<file path="src/rtl/sram_read_aligner.sv">
// Read-data aligner for the configurable-aspect SRAM wrapper: tags each macro read, extracts the
// addressed lane on return and queues it behind a credit-throttled FIFO. Build option: SRAM_ALIGN_ZERO_FILL_EN.
module sram_read_aligner #(
  parameter int DATA_W = 32,
  parameter int SEL_W  = $clog2(DATA_W),
  parameter int RD_LAT = 1,
  parameter int DEPTH  = 2
) (
  input  logic              clk,
  input  logic              rst,
  input  logic              req_valid,
  output logic              req_ready,
  input  logic [2:0]        req_conf,
  input  logic [SEL_W-1:0]  req_addr,
  input  logic [DATA_W-1:0] mem_dout,
  output logic              out_valid,
  input  logic              out_ready,
  output logic [DATA_W-1:0] out_data,
  output logic              out_err
);

  localparam int PTR_W = (DEPTH > 1) ? $clog2(DEPTH) : 1;
  localparam int CNT_W = $clog2(DEPTH + 1);
  localparam logic [2:0]       MAX_CONF  = 3'(SEL_W);
  localparam logic [PTR_W-1:0] LAST_PTR  = PTR_W'(DEPTH - 1);
  localparam logic [CNT_W-1:0] DEPTH_CNT = CNT_W'(DEPTH);

  logic             tag_valid_reg [RD_LAT];
  logic [2:0]       tag_conf_reg  [RD_LAT];
  logic [SEL_W-1:0] tag_addr_reg  [RD_LAT];

  logic [DATA_W-1:0] fifo_data [DEPTH];
  logic              fifo_err  [DEPTH];
  logic [PTR_W-1:0]  wr_ptr_reg, rd_ptr_reg;
  logic [CNT_W-1:0]  fifo_cnt_reg, fifo_cnt_next;
  logic [CNT_W-1:0]  count_reg, count_next;
  logic              req_ready_reg;

  logic              accept, push, pop;
  logic [2:0]        exit_conf;
  logic [SEL_W-1:0]  exit_addr;
  logic [SEL_W-1:0]  lane_mask, lane;
  logic [SEL_W:0]    width;
  logic [2*SEL_W:0]  shift;
  logic [DATA_W-1:0] field_mask, field, aligned;
  logic              aligned_err;

  assign accept    = req_valid && req_ready_reg;
  assign push      = tag_valid_reg[RD_LAT-1];
  assign exit_conf = tag_conf_reg[RD_LAT-1];
  assign exit_addr = tag_addr_reg[RD_LAT-1];
  assign out_valid = (fifo_cnt_reg != '0);
  assign pop       = out_valid && out_ready;
  assign req_ready = req_ready_reg;
  assign out_data  = out_valid ? fifo_data[rd_ptr_reg] : '0;
  assign out_err   = out_valid ? fifo_err[rd_ptr_reg] : 1'b0;

  // Tag pipeline mirrors the macro latency so the tag exits exactly when its data returns.
  always_ff @(posedge clk) begin
    if (rst) begin
      for (int i = 0; i < RD_LAT; i++) tag_valid_reg[i] <= 1'b0;
    end else begin
      tag_valid_reg[0] <= accept;
      for (int i = 1; i < RD_LAT; i++) tag_valid_reg[i] <= tag_valid_reg[i-1];
    end
    tag_conf_reg[0] <= req_conf;
    tag_addr_reg[0] <= req_addr;
    for (int i = 1; i < RD_LAT; i++) begin
      tag_conf_reg[i] <= tag_conf_reg[i-1];
      tag_addr_reg[i] <= tag_addr_reg[i-1];
    end
  end

  always_comb begin
    lane_mask   = ~({SEL_W{1'b1}} << exit_conf);
    lane        = exit_addr & lane_mask;
    width       = (SEL_W+1)'(DATA_W) >> exit_conf;
    shift       = {{(SEL_W+1){1'b0}}, lane} * {{SEL_W{1'b0}}, width};
    field_mask  = ~({DATA_W{1'b1}} << width);
    field       = (mem_dout >> shift) & field_mask;
    aligned     = mem_dout;
    aligned_err = 1'b1;
    if (exit_conf <= MAX_CONF) begin
      aligned_err = 1'b0;
`ifdef SRAM_ALIGN_ZERO_FILL_EN
      aligned = field;
`else
      // Legacy wrappers expect the bits above the field to pass through untouched.
      aligned = field | (mem_dout & ~field_mask);
`endif
    end
  end

  always_ff @(posedge clk) begin
    if (push) begin
      fifo_data[wr_ptr_reg] <= aligned;
      fifo_err[wr_ptr_reg]  <= aligned_err;
    end
  end

  always_comb begin
    fifo_cnt_next = fifo_cnt_reg;
    case ({push, pop})
      2'b10:   fifo_cnt_next = fifo_cnt_reg + 1'b1;
      2'b01:   fifo_cnt_next = fifo_cnt_reg - 1'b1;
      default: fifo_cnt_next = fifo_cnt_reg;
    endcase
    count_next = count_reg;
    case ({accept, pop})
      2'b10:   count_next = count_reg + 1'b1;
      2'b01:   count_next = count_reg - 1'b1;
      default: count_next = count_reg;
    endcase
  end

  // Credits cover both in-flight tags and stored results, so a push never meets a full FIFO.
  always_ff @(posedge clk) begin
    if (rst) begin
      wr_ptr_reg    <= '0;
      rd_ptr_reg    <= '0;
      fifo_cnt_reg  <= '0;
      count_reg     <= '0;
      req_ready_reg <= 1'b1;
    end else begin
      if (push) wr_ptr_reg <= (wr_ptr_reg == LAST_PTR) ? '0 : wr_ptr_reg + 1'b1;
      if (pop)  rd_ptr_reg <= (rd_ptr_reg == LAST_PTR) ? '0 : rd_ptr_reg + 1'b1;
      fifo_cnt_reg  <= fifo_cnt_next;
      count_reg     <= count_next;
      req_ready_reg <= (count_next < DEPTH_CNT);
    end
  end

endmodule

</file>
<file path="config.mk">
export PLATFORM = asap7
export DESIGN_NAME = sram_read_aligner
export DESIGN_NICKNAME = d
export VERILOG_FILES = /design/src/rtl/sram_read_aligner.sv
export SDC_FILE = /design/constraint.sdc
export NUM_CORES = 1
export LEC_CHECK = 0
export ABC_CLOCK_PERIOD_IN_PS = 430
export BUFFER_PORTS_ARGS = -buffer_cell BUFx2_ASAP7_75t_R
export CAP_MARGIN = 20
export CORE_MARGIN = 1
export CORE_UTILIZATION = 55
export CORNER = TC
export DETAILED_ROUTE_END_ITERATION = 10
export GPL_ROUTABILITY_DRIVEN = 0
export GPL_TIMING_DRIVEN = 0
export PLACE_DENSITY = 0.84
export SYNTH_ARGS = -nofsm -noshare
export SYNTH_HDL_FRONTEND = slang
export SYNTH_SLANG_ARGS = --single-unit
</file>
<file path="constraint.sdc">
# times in ps, capacitances in fF
create_clock -name clk -period 430 [get_ports clk]
set_input_delay 43 -clock clk [delete_from_list [all_inputs] [get_ports clk]]
set_output_delay 43 -clock clk [all_outputs]
set_load 1 [all_outputs]
</file>
# Word-level counts from Yosys, hierarchy flattened

Memories as Yosys holds them, arrays and structs flattened. A register that Yosys moved wholly into a read port is not among the register bits.
Index checks and enable logic that the tools add are counted.

Register bits: 7
RAM bits: 75
Input bits: 44
Output and inout port bits: 35
Logic and storage cells: 58
Memories kept: 5

Memory list:

| memory        | depth | bits a word | rd ports | clocked after Yosys merged registers in | wr ports | RTL line | RTL |
|---|---|---|---|---|---|---|---|
| fifo_data     | 2     | 32          | 1        | 1                                       | 1        | 32       | `logic [DATA_W-1:0] fifo_data [DEPTH];` |
| tag_addr_reg  | 1     | 5           | 1        | 0                                       | 1        | 30       | `logic [SEL_W-1:0] tag_addr_reg [RD_LAT];` |
| tag_conf_reg  | 1     | 3           | 1        | 0                                       | 1        | 29       | `logic [2:0] tag_conf_reg [RD_LAT];` |
| fifo_err      | 2     | 1           | 1        | 1                                       | 1        | 33       | `logic fifo_err [DEPTH];` |
| tag_valid_reg | 1     | 1           | 1        | 0                                       | 1        | 28       | `logic tag_valid_reg [RD_LAT];` |

Add/sub/neg operators: 6
Multiply operators: 1
$lt $le $gt $ge: 2
Eq/ne operators: 4
Shift operators: 4
Muxes and demuxes: 19
Bitwise gates (word level): 7
Reductions and logical operators: 5

Operators by type and width:

| kind                    | number |
|---|---|
| $and A32 B32 Y32        | 2 |
| $mux W32                | 2 |
| $not A32 Y32            | 2 |
| $or A32 B32 Y32         | 1 |
| $shl A32 B6 Y32 const A | 1 |
| $shr A32 B11 Y32        | 1 |
| $mux W1                 | 15 |
| $mul A5 B6 Y11          | 1 |
| $pmux W2 S2             | 2 |
| $shr A6 B3 Y6 const A   | 1 |
| $and A5 B5 Y5           | 1 |
| $not A5 Y5              | 1 |
| $shl A5 B3 Y5 const A   | 1 |
| $add A2 B1 Y2 const B   | 2 |
| $eq A2 B1 Y1 const B    | 2 |
| $eq A2 B2 Y1 const B    | 2 |
| $reduce_bool A2 Y1      | 2 |
| $sub A2 B1 Y2 const B   | 2 |
| $le A3 B3 Y1 const B    | 1 |
| $add A1 B1 Y1 const B   | 2 |
| $logic_and A1 B1 Y1     | 2 |
| $lt A2 B2 Y1 const B    | 1 |
| $reduce_or A1 Y1        | 1 |

# Logic depth before layout (Yosys ltp)

Gate-level depths: netlist (run 1).

Depth in word-level cells: 8
Depth in mapped cells: 11
Depth with buffers taken out: 8

# Worst setup path before layout (run 1)

OpenSTA, ideal clock, no wires.

Path type: reg2reg
Start point: memory tag_conf_reg[0][1]
End point: memory fifo_data[1][8]
Arrival time: 331.1 ps
Path slack: 77.9 ps
Cell stages (with the launch flop): 10
Buffers on the path: 1
Period minus slack after synthesis: 352.1 ps
Cell sequence: DFFHQNx1 > INVx1 > AND3x1 > AOI21x1 > BUFx2 > AND2x2 > OR3x1 > OA211x2 > OA31x2 > AOI21x1

RTL lines:

| what               | RTL line |
|---|---|
| start: declaration | 29 |
| end: declaration   | 32 |

==> flow_summary.ini, run 1 <==
[worst_setup_path]
crit_type = register to register
worstPathArrival_ps = 455
end_kind = register
r2r_cells = 9
start_kind = register
path_max_fanout = 10
r2r-end = fifo_data[0][8]
r2r_slack_ps = 27
r2r-start = tag_conf_reg[0][1]
cp.required_ps = 482

[sta]
finalSetupViolCount = 0
max_freq_ghz = 2.48
fin_worst_skew_ps = 4.70
worstMarginPinSlew_ps = 103
fin_crit_sh_pct = 93.7
hold_viol_final = 0
max_slew_margin_pct = 67.9
setup-tns-final_ps = 0
slew_violations = 0
rsz0062_at_grt = false
fin_crit_ps = 403

[die]
die_h_um = 14.7
start_util_pct = 56.2
dieArea_sq_um = 215
rows = 46
core_area_sq_um = 157
die_x_um = 14.7
ios = 79

[hold_path]
worst_hold_path.endpoint = fifo_data[0][19]
worstHoldStart = mem_dout[19]
min_delay_path_depth = 2
hp-class = input port to register

[global_route]
track_usage_pct = 13.5
grt_pass1_vias = 7171
grt_pass1_wl_um = 3660
grt_max_degree = 15
grt.overflow.total = 0

[synth]
synthCells = 730
ys.flop_type = DFFHQNx1
syn_area_per_cell_sq_um = 0.121
ys_types = 38
yosysTopAreaCell = DFFHQNx1
synth_top_area_share_pct = 27.4
netlist_area_sq_um = 88.2
ys_seq_area_share_pct = 27.4
ys_ff_latch = 83
synth_area_leaders = DFFHQNx1 27%, OA211x2 9.3%, AO21x1 8.6%, NAND2x1 6.3%, OA21x2 4.6%
synth_warnings = 1
synthArstFlopShare_pct = 0
synthesis.nets = 774

[power_and_ir_drop]
irDropWorstVdd_mv = 3.43
leakage_uw = 0.0848
powerDensity_mw_per_mm2 = 10800

[cts]
cts_made_buffers = 9
cts_tree = built
htreeDepth = 3
cts_sinks = 83
clock_latency_ps = 66
cts_buffer_depth = 2
clk_pin_slew_ps = 26
post-cts-setup-buffers = 0
root_buffer = BUFx4

[finish]
diodes = 0
seqCellArea_sq_um = 24.2
instances_no_fill = 938
nFillCells = 816
multi_input_area_sq_um = 56.6
drive_gt1_share_pct = 44.1
nets = 885
area_delta_synth_final_pct = 13.7
largest_register_ffs = 64

[detailed_routing]
drc_errors = 0
drt_iter0_markers = 226
wl_per_cell_um = 2.56
via_per_inst = 8.44
dr_total_vias = 7915
routed_wirelength_um = 2400
antenna_left = 0
firstDrtPassIters = 4

[placed_design]
hpwl_um = 1850
post-place-cells = 900
io_buffers = 78

[job]
drv_cap = 0

[status]
status = completed
-- power by group --
part	switching, uW	internal [uW]	leakage [uW]	total [uW]
logic	217	244	0.0631	461
registers	58.9	393	0.0190	452
clock network	82.8	82.9	0.00273	166
total	359	719	0.0848	1080
-- kinds of logic after synthesis --
kind of cell | count (synthesis) | synth area share [%]
compound gates | 298 | 39.5
simple gates | 228 | 23.6
buf+inv | 115 | 8.38
flops | 83 | 27.4
xor+xnor | 6 | 1.09
-- cell usage in the layout, fill, tap and decap left out, drive strengths merged, types with 4 or more instances in the layout --
master    n
OR2      11
AO211     4
AO22      9
AND3     17
NAND2    63
OA21     40
OA211    70
BUF     179
XNOR2     5
OR3      25
DFFHQN   83
INV      52
AND4     33
OR4       7
AOI21    18
OAI22     8
AOI211    7
AOI221    5
NOR2     24
AO221    24
AND2     44
OAI21    17
AO21     87
-- synthesized netlist by cell type (all sizes together) (4+ instances only) --
| cell | instances |
|---|---|
| AND4 | 33 |
| AO22 | 9 |
| AO221 | 24 |
| OA211 | 70 |
| AO211 | 4 |
| BUF | 66 |
| AND3 | 17 |
| AOI211 | 7 |
| AO21 | 87 |
| OR3 | 25 |
| DFFHQN | 83 |
| NAND2 | 63 |
| NOR2 | 24 |
| XNOR2 | 5 |
| AOI21 | 18 |
| AND2 | 44 |
| OR2 | 11 |
| OA21 | 40 |
| OAI21 | 17 |
| INV | 49 |
| OR4 | 7 |
| AOI221 | 5 |
| OAI22 | 8 |
-- per-layer routing --
layer	vias up	routed length, um	global-route usage, %
M1	2893	-	-
M2	4042	734	29.5
M3	853	1130	27.0
M4	127	421	5.03
M5	0	112	4.11
M6	0	0	0
M7	-	0	0
-- worst max-delay path, cell delays in order (launching register included) --
cell and delay [ps]:
DFFHQNx1 73, INVx1 44, AND3x1 39, AOI21x1 28, BUFx2 47, BUFx2 43, AO21x1 32, OA211x2 33
OA31x2 30, AOI21x1 14
-- final cells by class --
class / instances / share of cell area, %
inverters: 49 / 2.18
flip-flops and latches: 83 / 24.1
clock buffers: 13 / 1.79
clock inverters: 3 / 0.291
multi-input cells: 532 / 56.5
plain buffers: 66 / 5.19
well taps: 92 / 2.68
repair buffers: 100 / 7.27
-- how the worst max path moves through the flow --
stage / startpoint / end / depth (start not counted)
5_1_grt: tag_conf_reg[0][1] / fifo_data[1][8] / 9
3_3_place_gp: tag_conf_reg[0][1] / fifo_data[1][8] / 9
2_1_floorplan: tag_conf_reg[0][1] / fifo_data[1][8] / 9
4_1_cts: tag_conf_reg[0][1] / fifo_data[1][12] / 9
6_report: tag_conf_reg[0][1] / fifo_data[0][8] / 9
3_5_place_dp: tag_conf_reg[0][1] / fifo_data[1][8] / 9
-- per-stage QoR --
step / util (%) / setup slack [ps] / instance area (sq um) / power (uW) / hold WS, ps
6_report: 63.9 / 27.2 / 100 / 1080 / 3.65
5_1_grt: 63.9 / 16.3 / 100 / 1110 / 0.536
4_1_cts: 63.7 / 33.7 / 100 / 1070 / 0.938
3_5_place_dp: 61.5 / 35.5 / 96.5 / 914 / 48.7
3_3_place_gp: 61.5 / 37.1 / 96.5 / 905 / 48.6
2_1_floorplan: - / 77.9 / 88.2 / 821 / 32.4
-- what timing repair did --
item	CTS	global route
hold buffers	19	3
hold endpoints to repair	12	3
gates resized for setup	0	0
Note: power is estimated with default switching activity, not from simulation.
==> run 2: changes to the inputs <==
--- a/config.mk
+++ b/config.mk
@@ -15,6 +15,7 @@
 export GPL_ROUTABILITY_DRIVEN = 0
 export GPL_TIMING_DRIVEN = 0
 export PLACE_DENSITY = 0.84
+export REMOVE_ABC_BUFFERS = 1
 export SYNTH_ARGS = -nofsm -noshare
 export SYNTH_HDL_FRONTEND = slang
 export SYNTH_SLANG_ARGS = --single-unit
==> run 2 against run 1 <==
- first-iteration DRC count up 3.5%
- clock-buffer cell count unchanged
- largest cell class unchanged
- global-route usage down 2.2 points
- clock skew fell by 1.0 ps
- final cell count is 5.0% lower
- maximum frequency is 4.3% lower
==> flow_summary.ini, run 2 (same netlist as run 1, synthesis figures left out) <==
[finish]
largest_register_ffs = 64
diodes = 0
final_common_cell = BUFx2
nFillCells = 800
nets = 840
multi_input_area_sq_um = 57.2
final_cell_mix = 99 x BUFx2, 86 x AO21x1, 78 x DFFHQNx1, 70 x OA211x2, 62 x NAND2x1
fin_util_pct = 62.5
drive_gt1_share_pct = 41.9
area_delta_synth_final_pct = 11.2
seqCellArea_sq_um = 24.3

[die]
die_h_um = 14.7
start_util_pct = 56.2
core_area_sq_um = 157
dieArea_sq_um = 215
die_x_um = 14.7
rows = 46
ios = 79

[detailed_routing]
routed_wirelength_um = 2020
wl_m3_um = 1000
antenna_left = 0
routed.top_layer = M5
wl_per_cell_um = 2.27
drt_iter0_markers = 234
wl_m2_um = 675
drc_errors = 0
dr_total_vias = 7398
via_per_inst = 8.30
dr_wl_m4_um = 281
firstDrtPassIters = 4

[worst_setup_path]
r2r-start = tag_addr_reg[0][0]
max_stage_delay_ps = 63
critPathSlowestCell = DFFHQNx2
r2r-end = fifo_data[1][2]
path_max_fanout = 19
crit_chain = BUFx3 -> AND2x2 -> AOI21x1 -> BUFx6f -> NAND2x2 -> OR2x2 -> OA211x2 -> OR3x1 -> AO33x2 -> AO22x2
crit_type = register to register
worstPathArrival_ps = 482
r2r_cells = 10
cp.required_ps = 491
end_kind = register
start_kind = register
r2r_slack_ps = 9

[global_route]
grt_pass1_vias = 6802
track_usage_pct = 11.3
grt_max_degree = 50
grt_pass1_wl_um = 3190
grt.overflow.total = 0

[placed_design]
io_buffers = 78
hpwl_um = 1360

[sta]
hold_viol_final = 0
rsz0062_at_grt = false
fin_crit_sh_pct = 97.9
max_slew_margin_pct = 7.88
max_freq_ghz = 2.38
whs_ps = 2.80
slew_violations = 0
worstMarginPinSlew_ps = 295
fin_worst_skew_ps = 3.66
finalSetupViolCount = 0
fin_crit_ps = 421

[power_and_ir_drop]
irDropWorstVdd_mv = 2.85
leakage_uw = 0.0831
powerDensity_mw_per_mm2 = 10600

[hold_path]
min_delay_path_depth = 2
worstHoldStart = mem_dout[26]
hp-class = input port to register
worst_hold_path.endpoint = fifo_data[0][26]

[cts]
root_buffer = BUFx4
cts_made_buffers = 9
clk_pin_slew_ps = 24
cts_buffer_depth = 2
cts_tree = built
clock_latency_ps = 65
cts_sinks = 83
htreeDepth = 3

[job]
drv_cap = 0

[status]
status = completed
## run 2: changes by cell type in the layout (fill, tap and decap cells not counted), sizes merged
cell   previous run  this run
AO21             87        88
BUF             179       131
INV              52        50
NAND2            63        64
NOR2             24        25
## run 2: worst max-delay path, delay by kind of cell, from the launching register on
family,cells,cell delay (ps)
AO/OA/AOI/OAI,4,152
buffers and inverters,2,71
flip-flops,1,63
AND/OR/NAND/NOR,4,121
## run 2: timing repair
action / in CTS / in global routing
gates cloned: 2 / 1
hold buffers: 18 / 3
setup buffers: 12 / 1
hold endpoints to repair: 11 / 3
endpoints found under the setup margin: 32 / 10
pin swaps: 3 / 2
gates resized for setup: 16 / 2
## run 2: where the power goes
group | internal [uW] | total [uW] | switching (uW)
Clock | 61.0 | 136 | 75.0
Combinational | 243 | 446 | 203
Sequential | 393 | 455 | 61.6
## run 2: stage by stage
step           area (sq um)  power [uW]  setup slack (ps)  TNS [ps]  std cells
6_report               98.0        1040              9.08         0        891
5_1_grt                98.0        1070              4.73         0        891
4_1_cts                97.5        1040              3.77         0        886
3_5_place_dp           92.8         901              -254     -7318        840
3_3_place_gp           91.3         886              -245     -7068        834
2_1_floorplan          83.0         808              -153     -4438        664
## run 2: worst max path at each step
stage | startpoint | end | slack (ps) | depth (start not counted)
3_5_place_dp | tag_conf_reg[0][2] | fifo_data[1][13] | -254 | 8
5_1_grt | tag_conf_reg[0][2] | fifo_data[1][12] | 5 | 8
4_1_cts | tag_conf_reg[0][0] | fifo_data[1][13] | 4 | 10
3_3_place_gp | tag_conf_reg[0][2] | fifo_data[1][13] | -245 | 8
2_1_floorplan | tag_conf_reg[0][2] | fifo_data[1][13] | -153 | 8
6_report | tag_addr_reg[0][0] | fifo_data[1][2] | 9 | 10
## run 2: area by class of cell
class	count	share of cell area [%]
clock buffers	13	1.50
clock inverters	1	0.0744
inverters	49	2.29
multi-input cells	535	58.4
flip-flops and latches	83	24.8
well taps	92	2.74
repair buffers	118	10.2
## run 2: metal layers
| metal | GRT usage [%] | vias up |
|---|---|---|
| M7 | 0 | - |
| M6 | 0 | 0 |
| M5 | 3.28 | 0 |
| M4 | 3.16 | 72 |
| M3 | 23.3 | 621 |
| M2 | 25.1 | 3900 |
| M1 | - | 2805 |
==> run 3: changes to the inputs <==
--- a/config.mk
+++ b/config.mk
@@ -5,6 +5,7 @@
 export SDC_FILE = /design/constraint.sdc
 export NUM_CORES = 1
 export LEC_CHECK = 0
+export ABC_AREA = 1
 export ABC_CLOCK_PERIOD_IN_PS = 430
 export BUFFER_PORTS_ARGS = -buffer_cell BUFx2_ASAP7_75t_R
 export CAP_MARGIN = 20
==> run 3 against run 2 <==
- die area rose by 11%
- maximum frequency rose by 0.78%
- critical path type unchanged
- flip-flop and latch count unchanged
- clock power rose by 32%
- first-iteration DRC count is 43% lower
- area after synthesis up 13%
- highest routed layer is now M7
==> flow_summary.ini, run 3 <==
[synth]
ys_ff_latch = 83
synth_compound_area_share_pct = 41.2
synthCells = 849
synth_warnings = 1
synth_common_cells = 146 x AOI21x1, 136 x OAI21x1, 94 x INVx1, 94 x NOR2x1, 83 x DFFHQNx1
synth_area_leaders = DFFHQNx1 24%, AOI21x1 17%, OAI21x1 16%, NOR2x1 8.3%, NAND2x1 6.2%
synth_comb_area_leader = compound AO/OA/AOI/OAI gates
ys_seq_area_share_pct = 24.3
netlist_area_sq_um = 99.7
syn_area_per_cell_sq_um = 0.117
synthAdderAreaFrac_pct = 0
synthArstFlopShare_pct = 0
synth_top_area_share_pct = 24.3
synthSimpleGateAreaFrac_pct = 25.0
ys.flop_type = DFFHQNx1
synth_xor_area_share_pct = 0.322
yosysMostFrequentCell = AOI21x1
yosysTopAreaCell = DFFHQNx1
ys_types = 28

[die]
rows = 49
die_x_um = 15.5
start_util_pct = 56.3
dieArea_sq_um = 239
ios = 79
core_area_sq_um = 177
die_h_um = 15.5

[sta]
fin_worst_skew_ps = 5.46
finalSetupViolCount = 0
max_slew_margin_pct = 35.5
slew_violations = 0
hold_viol_final = 0
whs_ps = 5.23
fin_crit_sh_pct = 97.1
max_freq_ghz = 2.39
fin_crit_ps = 418
worstMarginPinSlew_ps = 206
rsz0062_at_grt = false

[detailed_routing]
firstDrtPassIters = 4
dr_total_vias = 7748
drt_iter0_markers = 134
via_per_inst = 7.27
wl_per_cell_um = 1.98
drc_errors = 0
antenna_left = 0
routed_wirelength_um = 2110

[finish]
largest_register_ffs = 64
nets = 1007
drive_gt1_share_pct = 26.8
finalInstanceArea_sq_um = 115
seqCellArea_sq_um = 24.3
final_cell_mix = 146 x AOI21x1, 136 x OAI21x1, 113 x BUFx2, 95 x NOR2x1, 92 x INVx1
multi_input_area_sq_um = 67.1
final_common_cell = AOI21x1
diodes = 0
area_delta_synth_final_pct = 15.8
nFillCells = 886

[cts]
root_buffer = BUFx4
clock_latency_ps = 66
clk_pin_slew_ps = 25
cts_made_buffers = 9
cts_sinks = 83
cts_tree = built
htreeDepth = 3
cts_buffer_depth = 2

[global_route]
grt.overflow.total = 0
grt_pass1_wl_um = 3380
track_usage_pct = 10.8
grt_pass1_vias = 7067
grt_max_degree = 35

[worst_setup_path]
crit_type = register to register
worstPathArrival_ps = 469
end_kind = register
start_kind = register
r2r_slack_ps = 12
cp.required_ps = 482
path_max_fanout = 18

[power_and_ir_drop]
leakage_uw = 0.0949
powerDensity_mw_per_mm2 = 9980
irDropWorstVdd_mv = 2.42

[placed_design]
io_buffers = 78
placed_area_sq_um = 107
hpwl_um = 1510

[hold_path]
hp-class = input port to register

[job]
drv_cap = 0

[status]
status = completed
[run 3: area by class of cell]
cell class / count / share of cell area [%]
timing repair buffer: 156 / 12.5
clock buffer: 15 / 1.96
sequential: 83 / 21.0
inverter: 99 / 3.90
multi-input combinational: 614 / 58.1
tap: 98 / 2.48
clock inverter: 1 / 0.0631
[run 3: power by group]
| part | switching (uW) | internal [uW] | leakage, uW |
|---|---|---|---|
| combinational | 260 | 249 | 0.0725 |
| sequential | 64.3 | 398 | 0.0192 |
| clock | 77.4 | 103 | 0.00316 |
[run 3: logic make-up after synthesis]
kind of cell / after synthesis
and+or+nand+nor: 246
buffers and inverters: 156
DFF: 83
AOI/OAI and AO/OA: 362
xor gates and xnor gates: 2
[run 3: worst max-delay path, stage by stage, from the launching register on]
cell and delay [ps]:
DFFHQNx2 89, NAND2x2 28, NOR2x1 32, NAND2x1 22, NAND2x1 19, INVx1 20, NAND2x2 45, AOI21x1 40
BUFx6f 32, OAI21x1 16, NAND3x1 19, OAI21x1 18, AOI21x1 15
[run 3: path summary, 6_finish.rpt]
path / startpoint / to / depth (start not counted)
hold / removal: rst / register / 3
hold reg to reg: fifo_err[0] / fifo_err[0] / 1
setup reg to reg: tag_conf_reg[0][1] / fifo_data[0][3] / 12
setup / recovery: tag_conf_reg[0][1] / fifo_data[0][3] / 12
[run 3: metal layers]
layer,global-route usage [%],routed length [um]
M2,24.5,750
M3,21.8,1050
M4,2.41,233
M5,3.35,75
M6,0.0788,0
M7,0.189,2
[run 3: repair_timing]
item | 4_1_cts | 5_1_grt
setup buffers | 10 | 20
pin swaps | 4 | 1
endpoints found under the hold margin | 42 | 0
gates resized for setup | 11 | 1
endpoints found under the setup margin | 32 | 32
gates cloned | 4 | 0
hold buffers | 33 | 0
[run 3: per-stage QoR]
stage	TNS, ps	total power [uW]	worst slack (ps)	util (%)	instances
4_1_cts	0	1150	0.579	64.1	1046
6_report	0	1150	12.3	65.2	1066
5_1_grt	0	1190	1.53	65.2	1066
3_5_place_dp	-6684	971	-217	60.3	983
3_3_place_gp	-16912	956	-517	58.4	968
2_1_floorplan	-11821	869	-380	-	792
